### src/rtl/jtag_dma_controller_if.sv
// Bus-side handshake of the JTAG DMA controller.
//   master : the DMA controller (drives request, begin, transfer parameters, write beats)
//   slave  : the bus / arbiter (drives grant, read beats, stall, end of transfer, error)
`timescale 1ns/1ps
interface jtag_dma_controller_if;
    logic        bus_request;
    logic        bus_grant;
    logic        bus_begin_transaction;
    logic        bus_read_n_write;
    logic [31:0] bus_address;
    logic [3:0]  bus_byte_enable;
    logic [7:0]  bus_burst_size;
    logic [31:0] bus_data_out;
    logic        bus_data_valid;
    logic [31:0] bus_data_in;
    logic        bus_data_in_valid;
    logic        bus_busy;
    logic        bus_end_transaction;
    logic        bus_error;

    modport master (
        output bus_request, bus_begin_transaction, bus_read_n_write,
               bus_address, bus_byte_enable, bus_burst_size,
               bus_data_out, bus_data_valid,
        input  bus_grant, bus_data_in, bus_data_in_valid,
               bus_busy, bus_end_transaction, bus_error
    );

    modport slave (
        input  bus_request, bus_begin_transaction, bus_read_n_write,
               bus_address, bus_byte_enable, bus_burst_size,
               bus_data_out, bus_data_valid,
        output bus_grant, bus_data_in, bus_data_in_valid,
               bus_busy, bus_end_transaction, bus_error
    );
endinterface

### src/rtl/jtag_dma_controller.sv
// JTAG DMA controller: moves burst_size+1 words between a ping-pong buffer
// and a burst bus, in either direction.
// Ports:
//   clock, reset                      rising-edge clock, synchronous active-high reset
//   cmd_write / cmd_read              one-cycle launch pulses (write wins if both)
//   cmd_address/byte_enable/burst_size transfer parameters sampled with the pulse
//   switch_ready / busy / error       idle flag, transfer-running flag, sticky abort flag
//   pp_address/writeEnable/dataIn     controller-side buffer port (read data pp_dataOut, 1-cycle latency)
//   bus                               bus handshake (master modport)
`timescale 1ns/1ps
module jtag_dma_controller #(
    parameter int BUS_TIMEOUT = 255
) (
    input  logic        clock,
    input  logic        reset,
    input  logic        cmd_write,
    input  logic        cmd_read,
    input  logic [31:0] cmd_address,
    input  logic [3:0]  cmd_byte_enable,
    input  logic [7:0]  cmd_burst_size,
    output logic        switch_ready,
    output logic        busy,
    output logic        error,
    output logic [8:0]  pp_address,
    output logic        pp_writeEnable,
    output logic [31:0] pp_dataIn,
    input  logic [31:0] pp_dataOut,
    jtag_dma_controller_if.master bus
);
    localparam int TW = $clog2(BUS_TIMEOUT + 1);

    typedef enum logic [2:0] {
        IDLE, REQUEST, BEGIN, PREFETCH, WRITE_DATA, READ_DATA, WAIT_END, DONE
    } state_t;

    state_t        state_reg, state_next;
    logic [31:0]   addr_reg;
    logic [3:0]    be_reg;
    logic [7:0]    size_reg;
    logic          dir_read_reg;
    logic [7:0]    index_reg;
    logic [TW-1:0] timeout_reg;
    logic          error_reg;
    logic          switch_ready_reg, busy_reg;
    logic          bus_request_reg, bus_begin_reg, bus_data_valid_reg;
    logic [31:0]   bus_address_reg;
    logic [3:0]    bus_be_reg;
    logic [7:0]    bus_size_reg;

    logic       launch, beat, last_beat, counting, timed_out, bus_abort;
    logic [7:0] fetch_index;

    assign launch    = cmd_write | cmd_read;
    assign beat      = ((state_reg == WRITE_DATA) && !bus.bus_busy) ||
                       ((state_reg == READ_DATA) && bus.bus_data_in_valid);
    assign last_beat = beat && (index_reg == size_reg);
    assign counting  = (state_reg == WRITE_DATA) || (state_reg == READ_DATA) ||
                       (state_reg == WAIT_END);
    // The compare is against BUS_TIMEOUT-1 so the abort takes effect after
    // exactly BUS_TIMEOUT consecutive idle cycles.
    assign timed_out = counting && !beat && (timeout_reg == TW'(BUS_TIMEOUT - 1));
    assign bus_abort = bus.bus_error && (state_reg != IDLE) && (state_reg != DONE);

    always_comb begin
        state_next = state_reg;
        if (bus_abort) begin
            state_next = DONE;
        end else begin
            case (state_reg)
                IDLE:       if (launch) state_next = REQUEST;
                REQUEST:    if (bus.bus_grant) state_next = BEGIN;
                BEGIN:      state_next = dir_read_reg ? READ_DATA : PREFETCH;
                PREFETCH:   state_next = WRITE_DATA;
                WRITE_DATA, READ_DATA: begin
                    if (bus.bus_end_transaction) state_next = DONE;
                    else if (last_beat)          state_next = WAIT_END;
                    else if (timed_out)          state_next = DONE;
                end
                WAIT_END:   if (bus.bus_end_transaction || timed_out) state_next = DONE;
                DONE:       state_next = IDLE;
                default:    state_next = IDLE;
            endcase
        end
    end

    always_ff @(posedge clock) begin
        if (reset) begin
            state_reg          <= IDLE;
            addr_reg           <= '0;
            be_reg             <= '0;
            size_reg           <= '0;
            dir_read_reg       <= 1'b0;
            index_reg          <= '0;
            timeout_reg        <= '0;
            error_reg          <= 1'b0;
            switch_ready_reg   <= 1'b1;
            busy_reg           <= 1'b0;
            bus_request_reg    <= 1'b0;
            bus_begin_reg      <= 1'b0;
            bus_data_valid_reg <= 1'b0;
            bus_address_reg    <= '0;
            bus_be_reg         <= '0;
            bus_size_reg       <= '0;
        end else begin
            state_reg          <= state_next;
            switch_ready_reg   <= (state_next == IDLE);
            busy_reg           <= (state_next != IDLE);
            bus_request_reg    <= (state_next != IDLE) && (state_next != DONE);
            bus_begin_reg      <= (state_next == BEGIN);
            bus_data_valid_reg <= (state_next == WRITE_DATA);
            bus_address_reg    <= (state_next == BEGIN) ? addr_reg : '0;
            bus_be_reg         <= (state_next == BEGIN) ? be_reg : '0;
            bus_size_reg       <= (state_next == BEGIN) ? size_reg : '0;

            if ((state_next != state_reg) || beat)
                timeout_reg <= '0;
            else if (counting)
                timeout_reg <= timeout_reg + 1'b1;

            if ((state_reg == IDLE) && launch) begin
                addr_reg     <= cmd_address;
                be_reg       <= cmd_byte_enable;
                size_reg     <= cmd_burst_size;
                dir_read_reg <= !cmd_write;
                index_reg    <= '0;
                error_reg    <= 1'b0;
            end
            if (beat)
                index_reg <= index_reg + 8'd1;
            if (state_reg == DONE) begin
                index_reg    <= '0;
                dir_read_reg <= 1'b0;
            end
            if (((state_reg != IDLE) && bus.bus_error) || timed_out)
                error_reg <= 1'b1;
        end
    end

    // On an accepted write beat the next word's address is presented at once,
    // so the buffer's one-cycle latency lines the new word up for the next
    // beat; during a stall the same address is re-read and the data holds.
    assign fetch_index    = ((state_reg == WRITE_DATA) && !bus.bus_busy) ?
                            index_reg + 8'd1 : index_reg;
    assign pp_address     = {1'b0, fetch_index};
    assign pp_writeEnable = (state_reg == READ_DATA) && bus.bus_data_in_valid && !reset;
    assign pp_dataIn      = (state_reg == READ_DATA) ? bus.bus_data_in : '0;

    assign switch_ready              = switch_ready_reg;
    assign busy                      = busy_reg;
    assign error                     = error_reg;
    assign bus.bus_request           = bus_request_reg;
    assign bus.bus_begin_transaction = bus_begin_reg;
    assign bus.bus_read_n_write      = dir_read_reg;
    assign bus.bus_address           = bus_address_reg;
    assign bus.bus_byte_enable       = bus_be_reg;
    assign bus.bus_burst_size        = bus_size_reg;
    assign bus.bus_data_valid        = bus_data_valid_reg;
    assign bus.bus_data_out          = (state_reg == WRITE_DATA) ? pp_dataOut : '0;
endmodule

### src/flat_wrapper.sv
// flat-port wrapper written by rule: the top's interface ports become plain ports
module jtag_dma_controller_flat 
#(
    parameter int BUS_TIMEOUT = 255
)
  (clock, reset, cmd_write, cmd_read, cmd_address, cmd_byte_enable, cmd_burst_size, switch_ready, busy, error, pp_address, pp_writeEnable, pp_dataIn, pp_dataOut, bus_bus_request, bus_bus_begin_transaction, bus_bus_read_n_write, bus_bus_address, bus_bus_byte_enable, bus_bus_burst_size, bus_bus_data_out, bus_bus_data_valid, bus_bus_grant, bus_bus_data_in, bus_bus_data_in_valid, bus_bus_busy, bus_bus_end_transaction, bus_bus_error);
  jtag_dma_controller_if bus_i ();
  input  logic clock;
  input  logic reset;
  input  logic cmd_write;
  input  logic cmd_read;
  input  logic [31:0] cmd_address;
  input  logic [3:0] cmd_byte_enable;
  input  logic [7:0] cmd_burst_size;
  output logic switch_ready;
  output logic busy;
  output logic error;
  output logic [8:0] pp_address;
  output logic pp_writeEnable;
  output logic [31:0] pp_dataIn;
  input  logic [31:0] pp_dataOut;
  output wire logic [$bits(bus_i.bus_request)-1:0] bus_bus_request;
  output wire logic [$bits(bus_i.bus_begin_transaction)-1:0] bus_bus_begin_transaction;
  output wire logic [$bits(bus_i.bus_read_n_write)-1:0] bus_bus_read_n_write;
  output wire logic [$bits(bus_i.bus_address)-1:0] bus_bus_address;
  output wire logic [$bits(bus_i.bus_byte_enable)-1:0] bus_bus_byte_enable;
  output wire logic [$bits(bus_i.bus_burst_size)-1:0] bus_bus_burst_size;
  output wire logic [$bits(bus_i.bus_data_out)-1:0] bus_bus_data_out;
  output wire logic [$bits(bus_i.bus_data_valid)-1:0] bus_bus_data_valid;
  input wire logic [$bits(bus_i.bus_grant)-1:0] bus_bus_grant;
  input wire logic [$bits(bus_i.bus_data_in)-1:0] bus_bus_data_in;
  input wire logic [$bits(bus_i.bus_data_in_valid)-1:0] bus_bus_data_in_valid;
  input wire logic [$bits(bus_i.bus_busy)-1:0] bus_bus_busy;
  input wire logic [$bits(bus_i.bus_end_transaction)-1:0] bus_bus_end_transaction;
  input wire logic [$bits(bus_i.bus_error)-1:0] bus_bus_error;
  assign bus_bus_request = bus_i.bus_request;
  assign bus_bus_begin_transaction = bus_i.bus_begin_transaction;
  assign bus_bus_read_n_write = bus_i.bus_read_n_write;
  assign bus_bus_address = bus_i.bus_address;
  assign bus_bus_byte_enable = bus_i.bus_byte_enable;
  assign bus_bus_burst_size = bus_i.bus_burst_size;
  assign bus_bus_data_out = bus_i.bus_data_out;
  assign bus_bus_data_valid = bus_i.bus_data_valid;
  assign bus_i.bus_grant = bus_bus_grant;
  assign bus_i.bus_data_in = bus_bus_data_in;
  assign bus_i.bus_data_in_valid = bus_bus_data_in_valid;
  assign bus_i.bus_busy = bus_bus_busy;
  assign bus_i.bus_end_transaction = bus_bus_end_transaction;
  assign bus_i.bus_error = bus_bus_error;
  jtag_dma_controller #(.BUS_TIMEOUT(BUS_TIMEOUT)) u_core (.clock(clock), .reset(reset), .cmd_write(cmd_write), .cmd_read(cmd_read), .cmd_address(cmd_address), .cmd_byte_enable(cmd_byte_enable), .cmd_burst_size(cmd_burst_size), .switch_ready(switch_ready), .busy(busy), .error(error), .pp_address(pp_address), .pp_writeEnable(pp_writeEnable), .pp_dataIn(pp_dataIn), .pp_dataOut(pp_dataOut), .bus(bus_i));
endmodule
### config.mk
export PLATFORM = ihp-sg13g2
export DESIGN_NAME = jtag_dma_controller_flat
export DESIGN_NICKNAME = d
export VERILOG_FILES = /design/src/rtl/jtag_dma_controller_if.sv /design/src/rtl/jtag_dma_controller.sv /design/src/flat_wrapper.sv
export SDC_FILE = /design/constraint.sdc
export NUM_CORES = 1
export LEC_CHECK = 0
export ABC_AREA = 1
export BUFFER_PORTS_ARGS = -buffer_cell sg13g2_buf_2
export CAP_MARGIN = 20
export CORE_MARGIN = 20
export CORE_UTILIZATION = 40
export DETAILED_ROUTE_END_ITERATION = 10
export PLACE_DENSITY = 0.7
export SLEW_MARGIN = 15
export SYNTH_ARGS = -nofsm -noshare
export SYNTH_HDL_FRONTEND = slang
export SYNTH_SLANG_ARGS = --single-unit
### constraint.sdc
create_clock -name clock -period 1.5 [get_ports clock]
set_clock_uncertainty 0.15 [all_clocks]
set_input_delay 0.15 -clock clock [delete_from_list [all_inputs] [get_ports clock]]
set_output_delay 0.15 -clock clock [all_outputs]
set_load 0.03 [all_outputs]
Word-level counts from Yosys, hierarchy flattened:

Cells that the tools add are included.

* output and inout port bits: 125
* register bits: 114

* add/sub/neg operators: 2
* equality and inequality tests: 14
* reduce and logical (&&, ||, !) cells: 30
* multiplexer cells: 16
* bitwise gates (word level): 2

Operators by type and width (number)
* $mux W32: 2
* $mux W3: 8
* $mux W8: 3
* $pmux W3 S7: 1
* $add A8 B1 Y8 const B: 2
* $eq A3 B3 Y1 const B: 5
* $logic_and A1 B1 Y1: 10
* $eq A3 B2 Y1 const B: 3
* $eq A8 B8 Y1: 1
* $eq A8 B8 Y1 const B: 1
* $reduce_or A2 Y1: 4
* $logic_not A3 Y1: 2
* $logic_or A1 B1 Y1: 6
* $ne A3 B3 Y1 const B: 2
* $reduce_bool A3 Y1: 2
* $logic_not A1 Y1: 4
* $reduce_bool A2 Y1: 2
* $eq A3 B1 Y1 const B: 1
* $ne A3 B3 Y1: 1
* $mux W1: 2
* $not A1 Y1: 1
* $or A1 B1 Y1: 1

Longest topological paths before layout:

Gate-level depths: netlist of run 1.

* depth after elaboration: 14
* depth in mapped cells: 15
* depth with buffers taken out: 14

Least setup slack after synthesis of run 1:

No wires, ideal clock.

* kind: register to register
* from: register u_core.state_reg[2]
* to: register u_core.bus_size_reg[0], in the netlist u_core.bus.bus_burst_size[0]
* path buffers: 4
* library setup time: 0.119 ns
* setup slack: 0.054 ns
* data required time: 1.231 ns
* arrival: 1.177 ns
* cell stages (with the launch flop): 16
* cells stage by stage: dfrbpq_1 > buf_8 > nand2_1 > nor2_1 > nand2b_1 > nand2_1 > buf_8 > nor2_1 > nor2b_1 > nand2_1 > nand2_1 > nand2_1 > nand2_2 > buf_4 > buf_8 > nor3_2

* longest elaborated chain between the ends: 14

Ends and longest elaborated chain
* start, declared: RTL line jtag_dma_controller.sv:36 `state_t state_reg, state_next;`
* start signal, assigned: RTL line jtag_dma_controller.sv:105 `state_reg <= state_next;`
* $eq A3 B3 Y1, on equally long branches
* $logic_and A1 B1 Y1, on equally long branches: RTL line jtag_dma_controller.sv:54, jtag_dma_controller.sv:55
* $logic_or A1 B1 Y1: RTL line jtag_dma_controller.sv:54 `assign beat = ((state_reg == WRITE_DATA) && !bus.bus_busy) ||`
* $logic_not A1 Y1: RTL line jtag_dma_controller.sv:61 `assign timed_out = counting && !beat && (timeout_reg == TW'(BUS_TIMEOUT - 1));`
* $logic_and A1 B1 Y1 (2 in series): RTL line jtag_dma_controller.sv:61
* $mux W3: RTL line jtag_dma_controller.sv:77 `else if (timed_out) state_next = DONE;`
* $mux W3: RTL line jtag_dma_controller.sv:76 `else if (last_beat) state_next = WAIT_END;`
* $mux W3: RTL line jtag_dma_controller.sv:75 `if (bus.bus_end_transaction) state_next = DONE;`
* $pmux W3 S7: RTL line jtag_dma_controller.sv:69 `case (state_reg)`
* $mux W3 (*): RTL line jtag_dma_controller.sv:66 `if (bus_abort) begin`
* $eq A3 B2 Y1 (*): RTL line jtag_dma_controller.sv:113 `bus_size_reg <= (state_next == BEGIN) ? size_reg : '0;`
* $not A1 Y1 (no source line) (*)
* $reduce_or A2 Y1 (no source line) (*)
* end signal, assigned: RTL line jtag_dma_controller.sv:113
* end, declared: RTL line jtag_dma_controller.sv:48 `logic [7:0] bus_size_reg;`

Mark *: on every way between the ends. The rest lies on a longest branch, timed or not.
A chain may end at the register's enable or synchronous reset.

Worst setup path in the final report of run 1:

* from: register u_core.index_reg[1]
* to: register u_core.bus_address_reg[25], in the netlist u_core.bus.bus_address[25]

* longest elaborated chain between the ends: 9

Ends and longest elaborated chain
* start, declared: RTL line jtag_dma_controller.sv:41 `logic [7:0] index_reg;`
* start signal, assigned: RTL line jtag_dma_controller.sv:129 `index_reg <= index_reg + 8'd1;`
* $eq A8 B8 Y1: RTL line jtag_dma_controller.sv:56 `assign last_beat = beat && (index_reg == size_reg);`
* $logic_and A1 B1 Y1: RTL line jtag_dma_controller.sv:56
* $mux W3: RTL line jtag_dma_controller.sv:76
* $mux W3: RTL line jtag_dma_controller.sv:75
* $pmux W3 S7: RTL line jtag_dma_controller.sv:69
* $mux W3: RTL line jtag_dma_controller.sv:66
* $eq A3 B2 Y1: RTL line jtag_dma_controller.sv:111 `bus_address_reg <= (state_next == BEGIN) ? addr_reg : '0;`
* $not A1 Y1 (no source line)
* $reduce_or A2 Y1 (no source line)
* end signal, assigned: RTL line jtag_dma_controller.sv:111
* end, declared: RTL line jtag_dma_controller.sv:46 `logic [31:0] bus_address_reg;`

Every way passes these cells.

==> results of run 1 <==
## per-stage QoR
stage / instances / TNS [ns] / power, mW / hold slack [ns] / setup slack, ns
2_1_floorplan: 701 / 0 / 6.11 / 0.109 / 0.0538
3_3_place_gp: 991 / -0.0778 / 6.75 / 0.121 / -0.0228
3_5_place_dp: 991 / -1.68 / 6.78 / 0.126 / -0.0914
4_1_cts: 1145 / -2.29 / 11.9 / 0.0457 / -0.152
5_1_grt: 1177 / -17.50 / 13.3 / 0.0985 / -0.226
6_report: 1177 / -10.91 / 12.8 / 0.0957 / -0.185
## critical path, cell delays in order (launching register included)
cell	delay, ns
dfrbpq_2	0.20
buf_1	0.11
xnor2_1	0.12
inv_1	0.06
nor2_1	0.07
nand2_1	0.08
nor2_2	0.05
nand3_1	0.11
nand3_1	0.09
nand3_1	0.11
buf_4	0.12
buf_16	0.09
buf_16	0.08
nor3_2	0.10
## layout make-up
type / instances / area, sq um / area share
inverters: 68 / 403 / 0.0214
clock buffers: 49 / 1500 / 0.0798
flip-flops and latches: 114 / 5600 / 0.297
tie cells: 115 / 835 / 0.0443
clock inverters: 14 / 76.2 / 0.00404
repair buffers: 455 / 6400 / 0.339
multi-input cells: 362 / 4040 / 0.214
## per-layer routing
layer / wire length [um] / up-vias
Metal2: 16900 / 2641
Metal1: - / 3042
Metal5: 0 / -
Metal4: 1130 / 0
Metal3: 13900 / 178
## what timing repair did
action / 4_1_cts / 5_1_grt
endpoints found under the setup margin: 110 / 150
setup buffers: 47 / 37
hold buffers: 47 / 0
hold endpoints to repair: 53 / 0
gates resized for setup: 121 / 223
pin swaps: 20 / 59
## power by group
group	switching [mW]	internal (mW)
Clock	1.23	3.18
Sequential	0.0976	4.65
Combinational	1.73	1.92
Total	3.07	9.76
## final timing paths
check                       from  slack (ns)                    endpoint
max          u_core.index_reg[1]       -0.19  u_core.bus.bus_address[25]
min                bus_bus_grant         0.1   u_core.bus.bus_data_valid
max reg2reg  u_core.index_reg[1]       -0.19  u_core.bus.bus_address[25]
min reg2reg  u_core.addr_reg[17]        0.13  u_core.bus.bus_address[17]
## cells in the final DEF, fill, tap and decap left out, types with 2 or more instances in the layout
master,instances
xor2_1,7
tiehi,114
buf_2,224
mux2_1,2
nand2b_1,4
dfrbpq_2,7
nor2b_1,24
a21oi_1,55
buf_16,44
nor2_1,13
inv_2,2
dfrbpq_1,107
nand2_2,21
dlygate4sd3_1,47
inv_1,76
nor3_2,54
o21ai_1,51
xnor2_1,18
nand3_1,11
buf_8,105
buf_4,3
nand2_1,30
nor2_2,14
nor2b_2,44
inv_4,3
a21oi_2,9
buf_1,81
## kinds of logic after synthesis
logic type                synth area share
and+or+nand+nor                      0.213
AOI/OAI and AO/OA                    0.107
DFF                                  0.552
buffers and inverters               0.0879
xor gates and xnor gates            0.0359
muxes                              0.00359
other                              0.00143
==> impl_results.md, run 1 <==
* CTS tree: built
* Top post-synthesis cells by area: dfrbpq_1, nor3_2, nor2b_1
* Global-route wire length before repair at 39.7 mm
* Skew-Pair Late Insertion Delay at 0.36 ns
* Worst setup margin at -0.185 ns
* Post-DP HPWL at 19.9 mm
* Clock slew at reported path FFs at 0.02 ns
* Biggest area consumer among synthesized cells: dfrbpq_1
* Crit end category: flip-flop
* Global routing's busiest layer: Metal2
* Top achievable clock speed at 593 MHz
* Most common cell in the netlist: dfrbpq_1
* Vias per Instance at 4.98
* Starting density of the core at 0.412
* CP Launch Type: flip-flop
* Data arrival, critical path at 1.76 ns
* Synth Cell Area at 10,100 sq um
* Failing checks: max-fanout violations, negative setup slack
* Ant diodes at 0
* Worst slew pin tran at 0.209 ns
* Area of the core at 24,500 sq um
* RSZ-0062 raised after global routing: yes
* Metal4 Use GR at 0.000453
* Final WL at 31.9 mm
* Finished Cell Area at 18,900 sq um
* Tmin final at 1.69 ns
* Root Driver: buf_8
* Antenna violations before repair at 0
* P per Cell Area at 680 nW/um^2
* # DRC at 0
* Worst VDD drop at 28.8 mV
* Share of cells above drive strength 1 at 0.451
* Largest net degree at the start of global routing at 17
* Worst reg-to-reg path cell count at 13
* Grt total ovfl at 0
* Leakage power at 587 nW
* WL per Instance at 27.1 um
* Post-route ant nets at 0
* Vias in the first global route at 5,567
* Synth cell types at 28
* Metal2 usage at 0.220
* H-tree depth at 5
* I/O pin cnt at 242
* FF+latch count, synth at 114
* TAP cells at 0
* Crit path kind: flip-flop to flip-flop
* Initial drt markers at 308
* Final Cycle Share at 1.12
* Routed via count at 5,861
* Final Util at 0.768
* # setup viols final at 122
* Area grow syn2layout at 86.3%
* Port bufs at 240
* CTS Sinks at 114
* Placed cell areas at 13,400 sq um
* Top FF cell, synth: dfrbpq_1
* Slew Limit Fails at 0
* Die height at 199 um
* DIE WIDTH at 199 um
* Placer congestion estimate at 0.582
* Pre-antenna DRT Iters at 5
* Most frequent cells after synthesis: dfrbpq_1, nor2b_1, inv_1
* Worst Path Max Fanout at 6
* Synth Instances at 588
* Routing usage on Metal3 at 0.143
* CTS max path bufs at 3
* GRT Total Usage at 0.0888
* NumNets Final at 1,282
* Outcome: finished with violations
* Area share of the largest cell type after synthesis at 0.552
* Required @ worst endpoint at 1.58 ns
* Num rows at 41
* Fin. Hold Viols at 0
* Hold path depth at 6
* Post-Syn Area per Cell at 17.2 sq um
* Hold Path Class: primary input to flip-flop
* Die area at 39,600 sq um
* Max-fanout violation count at 1
* Maximum capacitance violations at 0
* Post-synthesis sequential area ratio at 0.552
* Synth warnings at 1
* Fill count at 899
* CTS buffer count at 49
* Slew HR at 0.917
No activity file was read; power rests on OpenSTA's default activity.
==> run 2, diff against run 1 <==
--- a/config.mk
+++ b/config.mk
@@ -8,10 +8,13 @@
 export ABC_AREA = 1
 export BUFFER_PORTS_ARGS = -buffer_cell sg13g2_buf_2
 export CAP_MARGIN = 20
+export CELL_PAD_IN_SITES_DETAIL_PLACEMENT = 0
+export CELL_PAD_IN_SITES_GLOBAL_PLACEMENT = 1
 export CORE_MARGIN = 20
-export CORE_UTILIZATION = 40
+export CORE_UTILIZATION = 35
 export DETAILED_ROUTE_END_ITERATION = 10
-export PLACE_DENSITY = 0.7
+export GPL_TIMING_DRIVEN = 0
+export PLACE_DENSITY = 0.78
 export SLEW_MARGIN = 15
 export SYNTH_ARGS = -nofsm -noshare
 export SYNTH_HDL_FRONTEND = slang
==> run 2 against run 1 <==
The run still ends with max-fanout violations, negative setup slack unresolved. Count of clock-buffer cells in the layout unchanged. Global-route usage decreased by 0.46 points. Register-to-register slack about the same. Cell area decreased by 2.4%. Power increased by 1.1%. Critical path type unchanged. Largest cell class unchanged. Largest power group unchanged.
==> impl_results.md, run 2 (synthesis gave the netlist of run 1 again) <==
* Outcome: finished with violations
* Failing checks: max-fanout violations, negative setup slack
* CTS Sinks at 114 (unchanged)
* Routed via count at 5,540 (-5.5%)
* Initial drt markers at 199 (-35%)
* Area of the core at 28,200 sq um (+15%)
* WL per Instance at 24.3 um (-11%)
* Reg-to-Reg End: u_core.bus.bus_byte_enable[3]
* Setup slack, reg-to-reg at -0.19 ns (about the same)
* Slew HR at 0.905 (-0.0119)
* Ant diodes at 0 (unchanged)
* Grt total ovfl at 0 (unchanged)
* Fill count at 1,344 (+49%)
* Commonest non-fill, non-tap cells in the layout: buf_2, tiehi, dfrbpq_1
* CTS buffer count at 49 (unchanged)
* Maximum capacitance violations at 0 (unchanged)
* TAP cells at 0 (unchanged)
* Post-route ant nets at 0 (unchanged)
* # DRC at 0 (unchanged)
* Metal2 WL at 14.8 mm (-13%)
* Max-fanout violation count at 1 (unchanged)
* Critical R2R Launch: u_core.state_reg[0]
* I/O pin cnt at 242 (unchanged)
* Antenna violations before repair at 0 (unchanged)
* Starting density of the core at 0.359 (-0.0531)
* Most common cell after layout, fill and taps aside: buf_2
* Total power at 13.0 mW (+1.1%)
* Area grow syn2layout at 81.8%
* Vias in the first global route at 5,749 (+3.3%)
* Data arrival, critical path at 1.78 ns (+0.02 ns)
* DIE WIDTH at 210 um (+5.5%)
* RSZ-0062 raised after global routing: yes
* H-tree depth at 5 (unchanged)
* Die height at 210 um (+5.5%)
* Pre-antenna DRT Iters at 5 (unchanged)
* Tmin final at 1.69 ns (+0.00314 ns)
* Crit end category: flip-flop
* Required @ worst endpoint at 1.59 ns (about the same)
* Skew-Pair Late Insertion Delay at 0.38 ns (+0.02 ns)
* Placed cell areas at 13,400 sq um (-0.61%)
* Largest net degree at the start of global routing at 17 (unchanged)
* Share of cells above drive strength 1 at 0.409 (-0.0417)
* Global-route wire length before repair at 41.9 mm (+5.6%)
* Crit path kind: flip-flop to flip-flop
* Final WL at 28.7 mm (-10%)
* Placer congestion estimate at 0.664 (+14%)
* Num rows at 44 (+7.3%)
* Worst Path Max Fanout at 6 (unchanged)
* End of the critical path: u_core.bus.bus_byte_enable[3]
* # setup viols final at 116 (-4.9%)
* Vias per Instance at 4.69 (-5.9%)
* Fin. Hold Viols at 0 (unchanged)
* CTS max path bufs at 3 (unchanged)
* Metal4 Wirelength at 591 um (-48%)
* P per Cell Area at 705 nW/um^2 (+3.6%)
* Port bufs at 239 (-0.42%)
* NumNets Final at 1,287 (+0.39%)
* Worst reg-to-reg path cell count at 15 (+2)
* GRT Total Usage at 0.0843 (-0.00456)
* Root Driver: buf_8
* Leakage power at 803 nW (+37%)
* Post-DP HPWL at 21.2 mm (+6.6%)
* CP Launch Type: flip-flop
* Clock slew at reported path FFs at 0.02 ns (about the same)
* Worst setup margin at -0.189 ns (-0.00314 ns)
* Hold Path Class: primary input to flip-flop
* Metal3 wire length at 13.3 mm (-4.1%)
* Top achievable clock speed at 592 MHz (-0.19%)
* Worst setup startpoint: u_core.state_reg[0]
* CTS tree: built
* DP Worst Slack at -1.20 ns (-1.10 ns)
* Final Cycle Share at 1.13 (+0.00209)
* Die area at 44,100 sq um (+11%)
* Worst VDD drop at 26.7 mV (-7.3%)
* Slew Limit Fails at 0 (unchanged)
* Worst slew pin tran at 0.239 ns (+0.0298 ns)
* Finished Cell Area at 18,400 sq um (-2.4%)
-- run 2: changes by cell type in the layout (fill, tap and decap cells not counted), sizes merged --
cell / before / now
buf: 457 / 461
dlygate4sd3: 47 / 48
-- run 2: stage by stage --
stage | cells | TNS [ns] | util | hold WS, ns
2_1_floorplan | 701 | 0 | - | 0.109
3_3_place_gp | 940 | -10.53 | 0.465 | 0.119
3_5_place_dp | 975 | -72.53 | 0.474 | 0.124
4_1_cts | 1160 | -16.74 | 0.624 | 0.0167
5_1_grt | 1182 | -24.34 | 0.653 | 0.103
6_report | 1182 | -12.31 | 0.653 | 0.0969
-- run 2: area by class of cell --
type | count | area (sq um) | area share
repair buffers | 426 | 5250 | 0.286
flip-flops and latches | 114 | 5590 | 0.304
clock buffers | 49 | 1500 | 0.0818
inverters | 68 | 414 | 0.0225
multi-input cells | 362 | 3850 | 0.209
plain buffers | 34 | 867 | 0.0472
clock inverters | 14 | 76.2 | 0.00414
tie cells | 115 | 835 | 0.0454
-- run 2: worst min path at each step --
stage          cells past startpoint  slack [ns]                          to             startpoint
5_1_grt                            7        0.10         u_core.index_reg[1]  bus_bus_data_in_valid
3_5_place_dp                       2        0.12  u_core.bus.bus_address[29]    u_core.addr_reg[29]
2_1_floorplan                      2        0.11  u_core.bus.bus_address[25]    u_core.addr_reg[25]
6_report                           5         0.1   u_core.bus.bus_data_valid               cmd_read
3_3_place_gp                       2        0.12  u_core.bus.bus_address[25]    u_core.addr_reg[25]
4_1_cts                            6        0.02         u_core.index_reg[1]  bus_bus_data_in_valid
-- run 2: critical path: stages, from the launching register on --
cell      delay [ns]
dfrbpq_2        0.20
buf_16          0.08
buf_4           0.09
nand2_1         0.06
inv_1           0.06
a21oi_1         0.08
inv_1           0.05
nand2_1         0.09
nor2_2          0.09
nand3_1         0.12
buf_4           0.12
buf_16          0.09
buf_16          0.07
buf_16          0.07
buf_4           0.08
nor3_2          0.07
-- run 2: what timing repair did --
action / 4_1_cts / 5_1_grt
endpoints found under the setup margin: 178 / 178
gates resized for setup: 194 / 70
endpoints found under the hold margin: 50 / 0
pin swaps: 28 / 46
hold buffers: 48 / 0
setup buffers: 87 / 53
-- run 2: layer usage --
layer   share of wire  vias up  track usage
Metal1              -     3044            -
Metal2           0.51     2414        0.203
Metal3           0.46       82        0.140
Metal4          0.021        0      0.00130
Metal5              0        -            0
-- run 2: where the power goes --
part	internal (mW)	switching (mW)	total (mW)
Clock	3.18	1.23	4.42
Sequential	4.65	0.0960	4.75
Combinational	2.10	1.70	3.80
Total	9.93	3.03	13.0
==> run 3, diff against run 2 <==
--- a/config.mk
+++ b/config.mk
@@ -11,10 +11,10 @@
 export CELL_PAD_IN_SITES_DETAIL_PLACEMENT = 0
 export CELL_PAD_IN_SITES_GLOBAL_PLACEMENT = 1
 export CORE_MARGIN = 20
-export CORE_UTILIZATION = 35
+export CORE_UTILIZATION = 33
 export DETAILED_ROUTE_END_ITERATION = 10
 export GPL_TIMING_DRIVEN = 0
-export PLACE_DENSITY = 0.78
+export PLACE_DENSITY = 0.74
 export SLEW_MARGIN = 15
 export SYNTH_ARGS = -nofsm -noshare
 export SYNTH_HDL_FRONTEND = slang
==> run 3 against run 2 <==
The flow still finishes with violations (max-fanout violations, negative setup slack). Combinational power about the same. Hold slack got worse by 0.054 ns. Cell area increased by 3.1%. Via count up 0.90%. Count of clock-buffer cells in the layout unchanged. Critical path depth fell by 5. Register-to-register slack gained 0.04 ns. Non-clock buffer count shrank 19. Clock power barely moved. First-iteration DRC count rose by 12%. Sequential power about the same. Critical path type is now flip-flop to output port.
==> impl_results.md, run 3 (synthesis gave the netlist of run 1 again) <==
* Outcome: finished with violations
* Failing checks: max-fanout violations, negative setup slack
* Global-route wire length before repair at 41.4 mm (-1.3%)
* Crit path kind: flip-flop to output port
* RSZ-0062 raised after global routing: yes
* Final WL at 30.8 mm (+7.4%)
* Port bufs at 239 (unchanged)
* Vias in the first global route at 5,766 (+0.30%)
* Pre-antenna DRT Iters at 4 (-1)
* # setup viols final at 122 (+5.2%)
* Ant diodes at 0 (unchanged)
* Commonest non-fill, non-tap cells in the layout: buf_2, tiehi, dfrbpq_1
* Worst slew pin tran at 0.205 ns (-0.0338 ns)
* Clock slew at reported path FFs at 0.02 ns (about the same)
* NumNets Final at 1,268 (-1.5%)
* CP Launch Type: flip-flop
* Final Util at 0.638 (-0.0146)
* Leakage power at 880 nW (+9.6%)
* Area of the core at 29,700 sq um (+5.5%)
* Die area at 46,300 sq um (+4.9%)
* Metal4 Wirelength at 980 um (+66%)
* Data arrival, critical path at 1.38 ns (-0.40 ns)
* Setup slack, reg-to-reg at -0.15 ns (+0.04 ns)
* Largest net degree at the start of global routing at 17 (unchanged)
* P per Cell Area at 684 nW/um^2 (-2.9%)
* Die height at 215 um (+2.4%)
* Area grow syn2layout at 87.4%
* Most common cell after layout, fill and taps aside: buf_2
* CTS Sinks at 114 (unchanged)
* Required @ worst endpoint at 1.20 ns (-0.39 ns)
* Maximum capacitance violations at 0 (unchanged)
* WL per Instance at 26.5 um (+9.2%)
* Metal2 WL at 15.9 mm (+7.5%)
* CTS tree: built
* Placed cell areas at 13,400 sq um (unchanged)
* Num rows at 45 (+2.3%)
* Worst VDD drop at 10.3 mV (-62%)
* CTS max path bufs at 3 (unchanged)
* Starting density of the core at 0.340 (-0.0186)
* Routed via count at 5,590 (+0.90%)
* Slew Limit Fails at 0 (unchanged)
* CTS buffer count at 49 (unchanged)
* Post-DP HPWL at 21.0 mm (-0.66%)
* Worst setup margin at -0.177 ns (+0.0118 ns)
* GRT Total Usage at 0.0802 (-0.00408)
* Post-route ant nets at 0 (unchanged)
* Metal3 wire length at 14.0 mm (+4.7%)
* Grt total ovfl at 0 (unchanged)
* Final Cycle Share at 1.12 (-0.00784)
* Placer congestion estimate at 0.534 (-20%)
* Crit end category: output port
* # DRC at 0 (unchanged)
* Vias per Instance at 4.81 (+2.6%)
* Finished Cell Area at 19,000 sq um (+3.1%)
* Worst Path Max Fanout at 8 (+2)
* Root Driver: buf_8
* Initial drt markers at 222 (+12%)
* TAP cells at 0 (unchanged)
* Fin. Hold Viols at 0 (unchanged)
* Share of cells above drive strength 1 at 0.445 (+0.0351)
* Max-fanout violation count at 1 (unchanged)
* Hold Path Class: primary input to flip-flop
* DIE WIDTH at 215 um (+2.4%)
* Top achievable clock speed at 596 MHz (+0.70%)
* I/O pin cnt at 242 (unchanged)
* Tmin final at 1.68 ns (-0.0118 ns)
* H-tree depth at 5 (unchanged)
* Skew-Pair Late Insertion Delay at 0.37 ns (about the same)
* Antenna violations before repair at 0 (unchanged)
* Slew HR at 0.918 (+0.0135)
## run 3: cell type report
class                           instances  area, sq um
Fill cell                            1448        10800
Timing Repair Buffer                  406         5750
Sequential cell                       114         5600
Multi-Input combinational cell        362         3960
Clock buffer                           49         1500
Buffer                                 35          844
Tie cell                              115          835
Inverter                               68          401
Clock inverter                         14         76.2
## run 3: critical path: stages (launching register included)
cell and delay (ns):
dfrbpq_2 0.20, buf_16 0.09, inv_8 0.02, nand3_1 0.06, buf_2 0.09, buf_2 0.08, buf_8 0.09, buf_16 0.08
buf_16 0.07, nor2b_1 0.08, buf_2 0.14
## run 3: repair_timing
action	4_1_cts	5_1_grt
pin swaps	29	32
gates resized for setup	167	205
setup buffers	73	29
endpoints found under the hold margin	51	0
hold buffers	48	0
setup endpoints to repair	185	173
## run 3: through the flow
step	instances	TNS (ns)	hold WS [ns]	total power, mW	worst slack, ns
2_1_floorplan	701	0	0.109	6.11	0.0538
3_3_place_gp	940	-11.20	0.119	6.74	-0.254
3_5_place_dp	975	-70.49	0.125	6.87	-1.16
4_1_cts	1146	-15.78	0.0261	12.3	-0.183
5_1_grt	1163	-26.42	0.0697	13.4	-0.290
6_report	1163	-12.55	0.0426	13.0	-0.177
## run 3: routing by layer
layer | vias to the layer above | track usage | share of wire
Metal4 | 0 | 0 | 0.032
Metal1 | 3017 | - | -
Metal5 | - | 0 | 0
Metal3 | 111 | 0.135 | 0.45
Metal2 | 2462 | 0.192 | 0.52
## run 3: worst paths after layout
| kind | to | startpoint | cells after the start |
|---|---|---|---|
| min | u_core.bus.bus_request | bus_bus_grant | 5 |
| min reg2reg | u_core.bus.bus_address[21] | u_core.addr_reg[21] | 2 |
| max | bus_bus_data_out[27] | u_core.state_reg[0] | 10 |
| max reg2reg | u_core.bus.bus_address[31] | u_core.state_reg[0] | 14 |
## run 3: power breakdown
group	internal [mW]	total (mW)	switching [mW]
Clock	3.18	4.42	1.24
Combinational	2.09	3.80	1.70
Sequential	4.65	4.75	0.0996
